<file path="src/rtl/key_debounce_if.sv">
// Key conditioner bundle: raw pins in, debounced pulses and levels out.
// Drive key_in from the master side; key_debounce sits on the slave side.
interface key_debounce_if #(
  parameter int NUM_KEYS = 2
);
  logic [NUM_KEYS-1:0] key_in;
  logic [NUM_KEYS-1:0] key_down;
  logic [NUM_KEYS-1:0] key_up;
  logic [NUM_KEYS-1:0] key_level;

  modport master (output key_in, input key_down, input key_up, input key_level);
  modport slave  (input key_in, output key_down, output key_up, output key_level);
endinterface

</file>
<file path="src/rtl/key_debounce.sv">
// Per-key synchroniser + debounce FSM producing press/release pulses and a clean level.
// Define KEY_REPEAT_EN to add hold-to-auto-repeat key_down pulses.
module key_debounce_lane #(
  parameter int KEY_ACTIVE_LOW  = 1,
  parameter int DEBOUNCE_CYCLES = 1024,
  parameter int HOLD_CYCLES     = 32768,
  parameter int REPEAT_CYCLES   = 8192
) (
  input  logic clock,
  input  logic reset,
  input  logic pin,
  output logic down,
  output logic up,
  output logic level
);
  localparam int CW = $clog2(DEBOUNCE_CYCLES);
  localparam logic [CW-1:0] CNT_MAX = CW'(DEBOUNCE_CYCLES - 1);
  localparam logic INACT = (KEY_ACTIVE_LOW != 0);

  if (DEBOUNCE_CYCLES < 2 || REPEAT_CYCLES < 1 || HOLD_CYCLES < REPEAT_CYCLES) begin : g_bad_cfg
    $error("key_debounce_lane: invalid cycle parameters");
  end

  typedef enum logic [1:0] {IDLE, PRESS_CHK, PRESSED, REL_CHK} state_t;

  state_t        state_q, state_d;
  logic [1:0]    sync_q, sync_d;
  logic [CW-1:0] cnt_q, cnt_d;
  logic          down_q, down_d;
  logic          up_q, up_d;
  logic          level_q, level_d;
  logic          act;

`ifdef KEY_REPEAT_EN
  localparam int HMAX = (HOLD_CYCLES > REPEAT_CYCLES) ? HOLD_CYCLES : REPEAT_CYCLES;
  localparam int HW   = $clog2(HMAX);
  localparam logic [HW-1:0] HOLD_MAX    = HW'(HOLD_CYCLES - 1);
  // Reloading to HOLD-REPEAT makes each later repeat land REPEAT cycles apart.
  localparam logic [HW-1:0] HOLD_RELOAD = HW'(HOLD_CYCLES - REPEAT_CYCLES);
  logic [HW-1:0] hold_q, hold_d;
`endif

  assign act = sync_q[1] ^ INACT;

  always_comb begin
    sync_d  = {sync_q[0], pin};
    state_d = state_q;
    cnt_d   = cnt_q;
    level_d = level_q;
    down_d  = 1'b0;
    up_d    = 1'b0;
`ifdef KEY_REPEAT_EN
    hold_d  = hold_q;
`endif
    case (state_q)
      IDLE: begin
        if (act) begin
          state_d = PRESS_CHK;
          cnt_d   = '0;
        end
      end
      PRESS_CHK: begin
        if (!act) begin
          state_d = IDLE;
          cnt_d   = '0;
        end else if (cnt_q == CNT_MAX) begin
          state_d = PRESSED;
          cnt_d   = '0;
          level_d = 1'b1;
          down_d  = 1'b1;
        end else begin
          cnt_d = cnt_q + CW'(1);
        end
      end
      PRESSED: begin
        if (!act) begin
          state_d = REL_CHK;
          cnt_d   = '0;
        end
      end
      REL_CHK: begin
        if (act) begin
          state_d = PRESSED;
          cnt_d   = '0;
        end else if (cnt_q == CNT_MAX) begin
          state_d = IDLE;
          cnt_d   = '0;
          level_d = 1'b0;
          up_d    = 1'b1;
        end else begin
          cnt_d = cnt_q + CW'(1);
        end
      end
      default: begin
        state_d = IDLE;
        cnt_d   = '0;
      end
    endcase
`ifdef KEY_REPEAT_EN
    // Repeat pulses are suppressed on the release edge so down/up never coincide.
    if (state_q == PRESS_CHK && state_d == PRESSED) begin
      hold_d = '0;
    end else if ((state_q == PRESSED || state_q == REL_CHK) && state_d != IDLE) begin
      if (hold_q == HOLD_MAX) begin
        down_d = 1'b1;
        hold_d = HOLD_RELOAD;
      end else begin
        hold_d = hold_q + HW'(1);
      end
    end else if (state_d == IDLE) begin
      hold_d = '0;
    end
`endif
  end

  always_ff @(posedge clock or posedge reset) begin
    if (reset) begin
      sync_q  <= {2{INACT}};
      state_q <= IDLE;
      cnt_q   <= '0;
      down_q  <= 1'b0;
      up_q    <= 1'b0;
      level_q <= 1'b0;
`ifdef KEY_REPEAT_EN
      hold_q  <= '0;
`endif
    end else begin
      sync_q  <= sync_d;
      state_q <= state_d;
      cnt_q   <= cnt_d;
      down_q  <= down_d;
      up_q    <= up_d;
      level_q <= level_d;
`ifdef KEY_REPEAT_EN
      hold_q  <= hold_d;
`endif
    end
  end

  assign down  = down_q;
  assign up    = up_q;
  assign level = level_q;
endmodule

module key_debounce #(
  parameter int NUM_KEYS        = 2,
  parameter int KEY_ACTIVE_LOW  = 1,
  parameter int DEBOUNCE_CYCLES = 1024,
  parameter int HOLD_CYCLES     = 32768,
  parameter int REPEAT_CYCLES   = 8192
) (
  input  logic           clock,
  input  logic           reset,
  key_debounce_if.slave  kif
);
  logic [NUM_KEYS-1:0] down_w, up_w, level_w;

  for (genvar i = 0; i < NUM_KEYS; i++) begin : g_lane
    key_debounce_lane #(
      .KEY_ACTIVE_LOW (KEY_ACTIVE_LOW),
      .DEBOUNCE_CYCLES(DEBOUNCE_CYCLES),
      .HOLD_CYCLES    (HOLD_CYCLES),
      .REPEAT_CYCLES  (REPEAT_CYCLES)
    ) u_lane (
      .clock(clock),
      .reset(reset),
      .pin  (kif.key_in[i]),
      .down (down_w[i]),
      .up   (up_w[i]),
      .level(level_w[i])
    );
  end

  assign kif.key_down  = down_w;
  assign kif.key_up    = up_w;
  assign kif.key_level = level_w;
endmodule
</file>
<file path="src/flat_wrapper.sv">
// flat-port wrapper written by rule: the top's interface ports become plain ports
module key_debounce_flat 
#(
  parameter int NUM_KEYS        = 2,
  parameter int KEY_ACTIVE_LOW  = 1,
  parameter int DEBOUNCE_CYCLES = 1024,
  parameter int HOLD_CYCLES     = 32768,
  parameter int REPEAT_CYCLES   = 8192
)
  (clock, reset, kif_key_in, kif_key_down, kif_key_up, kif_key_level);
  key_debounce_if #(.NUM_KEYS(NUM_KEYS)) kif_i ();
  input  logic clock;
  input  logic reset;
  input wire logic [$bits(kif_i.key_in)-1:0] kif_key_in;
  output wire logic [$bits(kif_i.key_down)-1:0] kif_key_down;
  output wire logic [$bits(kif_i.key_up)-1:0] kif_key_up;
  output wire logic [$bits(kif_i.key_level)-1:0] kif_key_level;
  assign kif_i.key_in = kif_key_in;
  assign kif_key_down = kif_i.key_down;
  assign kif_key_up = kif_i.key_up;
  assign kif_key_level = kif_i.key_level;
  key_debounce #(.NUM_KEYS(NUM_KEYS), .KEY_ACTIVE_LOW(KEY_ACTIVE_LOW), .DEBOUNCE_CYCLES(DEBOUNCE_CYCLES), .HOLD_CYCLES(HOLD_CYCLES), .REPEAT_CYCLES(REPEAT_CYCLES)) u_core (.clock(clock), .reset(reset), .kif(kif_i));
endmodule
</file>
<file path="config.mk">
export PLATFORM = ihp-sg13g2
export DESIGN_NAME = key_debounce_flat
export DESIGN_NICKNAME = d
export VERILOG_FILES = /design/src/rtl/key_debounce_if.sv /design/src/rtl/key_debounce.sv /design/src/flat_wrapper.sv
export SDC_FILE = /design/constraint.sdc
export NUM_CORES = 1
export LEC_CHECK = 0
export BUFFER_PORTS_ARGS = -buffer_cell sg13g2_buf_2
export CAP_MARGIN = 40
export CORE_MARGIN = 20
export CORE_UTILIZATION = 40
export CTS_CLUSTER_DIAMETER = 150
export DETAILED_ROUTE_END_ITERATION = 6
export PLACE_DENSITY = 0.65
export SYNTH_ARGS = -nofsm -noshare
export SYNTH_HDL_FRONTEND = slang
export SYNTH_SLANG_ARGS = --single-unit
</file>
<file path="constraint.sdc">
create_clock -name clock -period 0.9 [get_ports clock]
set_input_delay 0.045 -clock clock [delete_from_list [all_inputs] [get_ports clock]]
set_output_delay 0.045 -clock clock [all_outputs]
set_load 0.005 [all_outputs]
</file>
==> results of run 1 <==
[kinds of logic (layout without fill, tap and decap cells)]
family,after synthesis,after routing,synth area share
XOR/XNOR,16,16,0.0778
AND/OR/NAND/NOR,68,68,0.229
buffers and inverters,22,93,0.0522
AO/OA/AOI/OAI,26,26,0.0832
flip-flops,34,34,0.558
[cells in the mapped netlist]
library cell   n
nor3_2         2
and2_1         2
or3_1          3
buf_2          1
and4_1         2
buf_1          8
nor2_2         1
nand2_1       16
buf_8          1
or4_1          1
nand3b_1      11
a21oi_1        1
a21o_1         2
a22oi_1        3
xor2_1         7
nand2b_2       1
nand4_1        5
nor3_1         6
xnor2_1        9
inv_1         12
nand2b_1       2
nor2_1         5
and3_1         2
dfrbpq_1      34
o21ai_1       20
nand3_1        9
[sequential cells by signal, indices dropped and copies added (netlist names)]
signal	count
u_core.g_lane.u_lane.up	2
u_core.g_lane.u_lane.down	2
u_core.g_lane.u_lane.state_q	4
u_core.g_lane.u_lane.sync_q	4
u_core.g_lane.u_lane.level	2
u_core.g_lane.u_lane.cnt_q	20
[metrics by stage]
| stage | TNS, ns | area [um^2] | worst slack [ns] | cells |
|---|---|---|---|---|
| final | -0.0574 | 3710 | -0.0187 | 237 |
| after global routing | -1.04 | 3710 | -0.0793 | 237 |
| after CTS | -0.0346 | 3630 | -0.0151 | 235 |
| after detailed placement | -0.208 | 3370 | -0.0347 | 213 |
| after global placement | -0.0136 | 3370 | -0.0120 | 213 |
| after floorplan | -0.00203 | 2990 | -0.00203 | 166 |
[where the power goes]
group	switching (uW)	internal (uW)
sequential	11.6	2070
combinational	77.7	66.0
clock	355	398
total	444	2530
[worst max-delay path by stage]
stage | to | cells after the start | slack, ns
CTS | u_core.g_lane[1].u_lane.state_q[1] | 6 | -0.02
global route | u_core.g_lane[1].u_lane.state_q[1] | 6 | -0.08
finish | u_core.g_lane[1].u_lane.cnt_q[9] | 5 | -0.02
floorplan | u_core.g_lane[1].u_lane.cnt_q[5] | 5 | -0.002
detailed placement | u_core.g_lane[0].u_lane.cnt_q[7] | 4 | -0.03
global placement | u_core.g_lane[1].u_lane.cnt_q[1] | 5 | -0.01
[tightest hold or removal path, stage by stage]
cell	delay (ns)
buf_2	0.06
inv_1	0.06
buf_8	0.10
[cell type report]
class                   instances  area, um^2  area share
repair buffers                 65         575       0.155
inverters                      12        65.3      0.0176
multi-input cells             110        1210       0.327
clock buffers                  10         138      0.0372
flip-flops and latches         34        1680       0.454
clock inverters                 6        32.7     0.00881
[timing repair]
item | CTS | global route
hold buffers | 2 | 0
setup buffers | 4 | 2
setup endpoints to repair | 15 | 27
pin swaps | 8 | 17
endpoints found under the hold margin | 2 | 0
gates resized for setup | 10 | 17
[routing by layer]
metal / GRT usage / up-vias
Metal3: 0.0714 / 22
Metal5: 0 / -
Metal2: 0.109 / 581
Metal1: - / 730
Metal4: 0 / 0
==> results by group, run 1 <==
Outcome
  – Status: finished, violations left
  – Failing checks: negative setup slack

Setup path
  – Crit Path Category: register to register
  – Largest delay contributor family on the critical path: simple AND/OR/NAND/NOR gates
  – Slowest CP cell: dfrbpq_2
  – Register-to-register setup slack: -0.02 ns
  – Worst EP arrival: between 1 and 1.5 ns
  – Reg2reg start: u_core.g_lane[1].u_lane.cnt_q[0]
  – CP Launch Type: register
  – Most frequent CP cell: nand3_1
  – FF-to-FF End: u_core.g_lane[1].u_lane.cnt_q[9]
  – Setup crit start: u_core.g_lane[1].u_lane.cnt_q[0]
  – CP required: 1.00 ns
  – Crit path max fanout: 5
  – Worst Path Buf+Inv: 1
  – Worst-path cell chain: nand3_1 -> buf_4 -> or3_1 -> or4_1 -> nand3_1
  – CP Capture Type: register
  – Worst path max stage delay: 0.19 ns
  – Reg2reg path depth: 5

CTS
  – CTS tree: built
  – Num CTS Buffers: 9
  – Clk pin slew, worst setup/hold paths: 0.04 ns
  – Root Driver: buf_4
  – Clock sinks: 34
  – H-tree depth: 3
  – Skew-Pair Late Insertion Delay: ~0.22 ns
  – Buffer levels on the longest clock path: 2

GRT
  – Largest net degree at the start of global routing: 9
  – Global Route Usage Sum: 0.0439
  – Antenna violations before repair: 0
  – Vias in the first global route: ~1400
  – First-pass GRT wire length: between 7000 and 8000 um
  – Overflow after GRT: 0

Floorplan
  – TAP cells: 0
  – DIE WIDTH: between 100 and 150 um
  – Vert. Die Dim: about 130 um
  – Num rows: 22
  – IO Pins: 10
  – Die ar.: 0.0160 mm^2
  – CORE AREA: between 0.007 and 0.008 mm^2
  – Initial core utilization: 0.418

Power and ir drop
  – Static leakage: roughly 0.23 uW
  – Pwr Density: about 800 mW/mm^2
  – Peak supply drop: roughly 5000 uV
  – Total Power: 2980 uW

Drt
  – Vias per inst: roughly 5.6
  – DR DRC count: 0
  – Metal4 Routed Length: roughly 63 um
  – 1st-iter DRT viols: 58
  – DR WL/cell: ~20 um
  – Vias: 1333
  – WL final: roughly 4700 um
  – Routed wl Metal3: roughly 2000 um
  – Top Metal Used: Metal4
  – DR pass1 iterations: 4
  – Post-DRT Antenna Nets: 0
  – Metal2 Wirelength: between 2000 and 3000 um

Timing
  – Final Hold Fails: 0
  – Slew HR: 0.920
  – Period utilisation layout: 1.02
  – Number of max-fanout violations in the final report: 0
  – Clk_skew: 0.00436 ns
  – Fmax: approximately 1100 MHz
  – Slew Limit Fails: 0
  – PnR worst setup slack: -0.0187 ns
  – Final Setup Violations: 6
  – Measured slew at the worst slew-check pin: ~0.2 ns
  – RSZ-0062 raised after global routing: yes
  – Final hold slack: around 0.14 ns
  – Minimum clock period after layout: between 0.9 and 1 ns

Logic synthesis
  – Netlist Area Pre-Place: roughly 0.003 mm^2
  – Cell taking the most area after synthesis: dfrbpq_1
  – Syn Inst Count: about 170
  – Mean Syn Cell Area: roughly 18 um^2
  – Top-area cell type share of the netlist area: 0.558
  – Synth unique cells: 26
  – Synthesized net count: 170
  – Share of the yosys chip area belonging to registers: 0.558
  – Flops & latches, synth: 34
  – Synth warnings: 1
  – Top cells by area, synth: dfrbpq_1, o21ai_1, nand3b_1

Cells and area
  – Antenna Diode Count: 0
  – Most common cell after layout, fill and taps aside: buf_1
  – Layout fillers: 421
  – Area Growth Syn to Fin: 24.1%
  – Most frequent cells in the layout: buf_1, dfrbpq_1, buf_2, o21ai_1, inv_1
  – Core Util, Final: 0.519
  – Layout cell share with drive strength beyond 1: 0.245
  – Final net count: between 200 and 250

Placed design
  – Post-DP HPWL: about 3600 um
  – GP Congestion: between 0.4 and 0.5
  – I/O Buffers: 9

Run
  – Max-Cap Viols: 0

Hold path
  – Hold WC Path Type: input port to asynchronous set/reset pin
Note: power is estimated with default switching activity, not from simulation.
==> inputs of run 2 (changes only) <==
--- a/config.mk
+++ b/config.mk
@@ -9,6 +9,7 @@
 export CAP_MARGIN = 40
 export CORE_MARGIN = 20
 export CORE_UTILIZATION = 40
+export CTS_BUF_LIST = sg13g2_buf_8
 export CTS_CLUSTER_DIAMETER = 150
 export DETAILED_ROUTE_END_ITERATION = 6
 export PLACE_DENSITY = 0.65
==> results by group, run 2 (synthesis results as in run 1) <==
Outcome
  – Status: finished, violations left
  – Failing checks: negative setup slack

Setup path
  – CP required: 0.95 ns
  – Crit path max fanout: 4
  – CP Capture Type: register
  – Largest delay contributor family on the critical path: simple AND/OR/NAND/NOR gates
  – Worst Path Buf+Inv: 0
  – Crit Path Category: register to register
  – Worst-path cell chain: nand4_1 -> or3_1 -> nor3_2 -> nand3b_1
  – Slowest CP cell: or3_1
  – CP Launch Type: register
  – Worst path max stage delay: 0.22 ns
  – Worst EP arrival: 0.98 ns

Floorplan
  – Die ar.: roughly 0.016 mm^2
  – Vert. Die Dim: ~130 um
  – DIE WIDTH: 126 um
  – Num rows: 22
  – IO Pins: 10
  – Initial core utilization: 0.418
  – CORE AREA: ~0.007 mm^2
  – TAP cells: 0

GRT
  – Antenna violations before repair: 0
  – Vias in the first global route: roughly 1400
  – First-pass GRT wire length: 7740 um
  – Largest net degree at the start of global routing: 9
  – Overflow after GRT: 0
  – Global Route Usage Sum: 0.0442

Drt
  – DR DRC count: 0
  – WL final: ~4800 um
  – DR WL/cell: between 15 and 20 um
  – Routed wl Metal3: 2030 um
  – Vias per inst: approximately 5.6
  – Vias: 1348
  – Metal4 Routed Length: roughly 90 um
  – DR pass1 iterations: 4
  – Metal2 Wirelength: approximately 2700 um
  – 1st-iter DRT viols: 45
  – Post-DRT Antenna Nets: 0

Cells and area
  – Register name with the most flops: u_core.g_lane.u_lane.cnt_q
  – Most common cell after layout, fill and taps aside: buf_1
  – Area Growth Syn to Fin: 27.5%
  – Most frequent cells in the layout: buf_1, dfrbpq_1, buf_2, o21ai_1, inv_1
  – Core Util, Final: 0.533
  – Reg area: approximately 0.0017 mm^2
  – Layout fillers: 408
  – Largest registers: u_core.g_lane.u_lane.cnt_q (20), u_core.g_lane.u_lane.state_q (4), u_core.g_lane.u_lane.sync_q (4)
  – Multi-input logic area: roughly 0.0012 mm^2
  – Layout cell share with drive strength beyond 1: 0.242
  – Antenna Diode Count: 0
  – Final net count: 239
  – Finished Cell Area: between 0.003 and 0.004 mm^2
  – Max reg flops: 20

Power and ir drop
  – Pwr Density: 894 mW/mm^2
  – Switching portion of total power: 0.149
  – Switching pwr: slightly above 500 uW
  – Static leakage: between 0.2 and 0.25 uW
  – Total Power: 3400 uW
  – Reg power frac: 0.613
  – Combinational power share: 0.043
  – Clk network pwr share: 0.345
  – Peak supply drop: about 4200 uV
  – Internal: about 2900 uW

Timing
  – Number of max-fanout violations in the final report: 0
  – Final Setup Violations: 9
  – Period utilisation layout: 1.04
  – Final TNS setup: -0.148 ns
  – Fmax: 1070 MHz
  – Clk_skew: between 0.003 and 0.004 ns
  – Final Hold Fails: 0
  – Slew Limit Fails: 0
  – RSZ-0062 raised after global routing: yes
  – Minimum clock period after layout: 0.934 ns
  – Slew HR: 0.920
  – Measured slew at the worst slew-check pin: 0.200 ns
  – PnR worst setup slack: -0.0337 ns

Placed design
  – I/O Buffers: 9
  – Pre-CTS WS: -0.0347 ns
  – Post-DP HPWL: 3550 um
  – Post-Place Cell Area: about 0.0034 mm^2
  – GP Congestion: roughly 0.48

CTS
  – CTS tree: built
  – Root Driver: buf_8
  – Buffer levels on the longest clock path: 2
  – Clock sinks: 34
  – Clk pin slew, worst setup/hold paths: around 0.03 ns
  – Num CTS Buffers: 9
  – Skew-Pair Late Insertion Delay: between 0.15 and 0.2 ns
  – H-tree depth: 3

Run
  – Max-Cap Viols: 0

Hold path
  – Hold WC Path Type: register to register
[run 2: cell count changes in the layout (fill, tap and decap cells not counted), sizes merged]
cell / before / now
inv: 18 / 19
buf: 73 / 75
[run 2: area by class of cell]
| type | instances | area share |
|---|---|---|
| clock buffer | 9 | 0.0557 |
| clock inverter | 7 | 0.0100 |
| inverter | 12 | 0.0172 |
| multi-input combinational | 110 | 0.319 |
| sequential | 34 | 0.442 |
| timing repair buffer | 68 | 0.157 |
[run 2: per-layer routing]
metal   global-route usage  vias to the layer above  part of all wire
Metal5                   0                        -                 0
Metal4                   0                        0             0.019
Metal3              0.0716                       27              0.42
Metal2               0.110                      586              0.56
Metal1                   -                      735                 -
[run 2: through the flow]
stage / hold slack [ns] / instances
after floorplan: 0.0958 / 166
after global placement: 0.152 / 213
after detailed placement: 0.155 / 213
after CTS: 0.184 / 234
after global routing: 0.197 / 240
final: 0.192 / 240
[run 2: final timing paths]
check,from,endpoint,slack [ns],cells after the start
hold / removal,u_core.g_lane[1].u_lane.sync_q[0],u_core.g_lane[1].u_lane.sync_q[1],0.19,0
max in group asynchronous,reset,u_core.g_lane[0].u_lane.up,0.44,4
hold reg to reg,u_core.g_lane[1].u_lane.sync_q[0],u_core.g_lane[1].u_lane.sync_q[1],0.19,0
min in group asynchronous,reset,u_core.g_lane[1].u_lane.cnt_q[4],0.20,3
setup / recovery,u_core.g_lane[0].u_lane.cnt_q[6],u_core.g_lane[0].u_lane.level,-0.03,4
setup reg to reg,u_core.g_lane[0].u_lane.cnt_q[6],u_core.g_lane[0].u_lane.level,-0.03,4
[run 2: repair_timing]
item,in CTS,in global routing
endpoints found under the hold margin,2,0
pin swaps,8,18
gates cloned,0,0
gates resized for setup,10,17
endpoints found under the setup margin,14,26
hold buffers,2,0
setup buffers,3,6
[run 2: power groups by stage]
stage | combinational, uW | sequential [uW] | clock, uW
finish | 145 | 2090 | 1170
CTS | 140 | 2080 | 1200
global placement | 128 | 2100 | 0
detailed placement | 131 | 2100 | 0
floorplan | 71.9 | 2100 | 0
global route | 161 | 2090 | 1260
==> inputs of run 3 (changes only) <==
--- a/config.mk
+++ b/config.mk
@@ -13,6 +13,7 @@
 export CTS_CLUSTER_DIAMETER = 150
 export DETAILED_ROUTE_END_ITERATION = 6
 export PLACE_DENSITY = 0.65
+export RECOVER_POWER = 50
 export SYNTH_ARGS = -nofsm -noshare
 export SYNTH_HDL_FRONTEND = slang
 export SYNTH_SLANG_ARGS = --single-unit
==> results by group, run 3 (synthesis results as in run 1) <==
Power and ir drop
  – Static leakage: ~0.23 uW
  – Peak supply drop: a little over 4000 uV
  – Pwr Density: ~900 mW/mm^2

Setup path
  – CP Launch Type: register
  – CP required: roughly 0.95 ns
  – Worst-path cell chain: xnor2_1 -> buf_2 -> nor2_2 -> buf_1 -> a21o_1 -> a21o_1
  – Cell count along the critical path: 6
  – Reg2reg path depth: 6
  – Setup crit start: u_core.g_lane[1].u_lane.state_q[1]
  – Worst Path Buf+Inv: 2
  – CP Capture Type: register
  – Reg2reg start: u_core.g_lane[1].u_lane.state_q[1]
  – Worst EP arrival: approximately 1 ns
  – Most frequent CP cell: a21o_1
  – Largest delay contributor family on the critical path: buffers and inverters
  – FF-to-FF End: u_core.g_lane[1].u_lane.cnt_q[5]
  – Crit Path Category: register to register
  – Crit path max fanout: 4
  – Worst path max stage delay: ~0.19 ns
  – Slowest CP cell: dfrbpq_2
  – Register-to-register setup slack: -0.03 ns

Cells and area
  – Area Growth Syn to Fin: 26.9%
  – Layout cell share with drive strength beyond 1: 0.233
  – Largest registers: u_core.g_lane.u_lane.cnt_q (20), u_core.g_lane.u_lane.state_q (4), u_core.g_lane.u_lane.sync_q (4)
  – Layout fillers: 409
  – Core Util, Final: 0.530
  – Most common cell after layout, fill and taps aside: buf_1
  – Final net count: ~240
  – Max reg flops: 20
  – Reg area: about 0.0017 mm^2
  – Antenna Diode Count: 0
  – Most frequent cells in the layout: buf_1, dfrbpq_1, o21ai_1, buf_2, inv_1
  – Multi-input logic area: between 0.001 and 0.0015 mm^2
  – Register name with the most flops: u_core.g_lane.u_lane.cnt_q
  – Finished Layout Cells: 240

CTS
  – Clock sinks: 34
  – Root Driver: buf_8
  – Clk pin slew, worst setup/hold paths: ~0.03 ns
  – Skew-Pair Late Insertion Delay: approximately 0.17 ns
  – Buffer levels on the longest clock path: 2
  – H-tree depth: 3
  – Num CTS Buffers: 9
  – CTS tree: built

GRT
  – Antenna violations before repair: 0
  – First-pass GRT wire length: between 7000 and 8000 um
  – Largest net degree at the start of global routing: 9
  – Overflow after GRT: 0
  – Vias in the first global route: 1369
  – Global Route Usage Sum: 0.0442

Timing
  – Final Setup Violations: 9
  – Slew HR: 0.907
  – Number of max-fanout violations in the final report: 0
  – Measured slew at the worst slew-check pin: 0.234 ns
  – Final Hold Fails: 0
  – Clk_skew: about 0.0028 ns
  – Fmax: approximately 1100 MHz
  – Period utilisation layout: 1.03
  – PnR worst setup slack: -0.0314 ns
  – Minimum clock period after layout: slightly above 0.9 ns
  – Slew Limit Fails: 0
  – RSZ-0062 raised after global routing: yes

Placed design
  – I/O Buffers: 9
  – Dpl cells: ~210
  – Post-DP HPWL: about 3600 um
  – GP Congestion: 0.477

Floorplan
  – DIE WIDTH: approximately 130 um
  – Initial core utilization: 0.418
  – IO Pins: 10
  – Die ar.: roughly 0.016 mm^2
  – Num rows: 22
  – Vert. Die Dim: 126 um
  – CORE AREA: approximately 0.0071 mm^2
  – TAP cells: 0

Outcome
  – Status: finished, violations left
  – Failing checks: negative setup slack

Hold path
  – Hold Path Stages: 0
  – Hold Path Sink: u_core.g_lane[1].u_lane.sync_q[1]
  – Hold Startpoint: u_core.g_lane[1].u_lane.sync_q[0]
  – Hold WC Path Type: register to register

Drt
  – WL final: between 4000 and 5000 um
  – Post-DRT Antenna Nets: 0
  – DR pass1 iterations: 4
  – DR DRC count: 0
  – 1st-iter DRT viols: between 40 and 50
  – Vias: between 1000 and 1500
  – DR WL/cell: just under 20 um
  – Vias per inst: roughly 5.6

Run
  – Max-Cap Viols: 0
## run 3: cell count changes in the layout (fill, tap and decap cells not counted)
| cell | change |
|---|---|
| buf_1 | +2 |
| buf_8 | -1 |
| buf_2 | -1 |
## run 3: per-layer routing
layer	global-route usage	routed length, um
Metal2	0.110	2640
Metal3	0.0716	2030
Metal4	0	92
Metal5	0	0
## run 3: layout make-up
class / instances / area share
Sequential cell: 34 / 0.444
Multi-Input combinational cell: 110 / 0.320
Timing Repair Buffer: 68 / 0.153
Clock buffer: 9 / 0.0560
Inverter: 12 / 0.0172
Clock inverter: 7 / 0.0101
## run 3: worst max path at each step
stage	to	slack (ns)
CTS	u_core.g_lane[0].u_lane.cnt_q[5]	-0.01
floorplan	u_core.g_lane[1].u_lane.cnt_q[5]	-0.002
detailed placement	u_core.g_lane[0].u_lane.cnt_q[7]	-0.03
finish	u_core.g_lane[1].u_lane.cnt_q[5]	-0.03
global placement	u_core.g_lane[1].u_lane.cnt_q[1]	-0.01
global route	u_core.g_lane[0].u_lane.level	-0.09
## run 3: stage by stage
step	setup TNS [ns]	setup WS, ns	area (um^2)	power (uW)	hold slack, ns
3_5_place_dp	-0.208	-0.0347	3370	2230	0.155
3_3_place_gp	-0.0136	-0.0120	3370	2230	0.152
5_1_grt	-1.21	-0.0895	3790	3510	0.197
4_1_cts	-0.0207	-0.0132	3710	3420	0.184
2_1_floorplan	-0.00203	-0.00203	2990	2180	0.0958
6_report	-0.138	-0.0314	3790	3400	0.192
## run 3: timing repair
action	CTS	global route
hold buffers	2	0
resized for setup	10	17
endpoints found under the setup margin	14	26
pin swaps	8	18
endpoints found under the hold margin	2	0
setup buffers	3	6
## run 3: worst reg2reg max path, delay by kind of cell (launching register included)
family | cells | stage delay [ns]
AO/OA/AOI/OAI | 2 | 0.20
AND/OR/NAND/NOR | 1 | 0.09
XOR/XNOR | 1 | 0.14
flip-flops | 1 | 0.19
buffers and inverters | 2 | 0.20
## run 3: report_power, final
part	internal, uW	switching (uW)
logic	62.9	77.5
clock network	756	413
registers	2070	11.5
total	2890	502
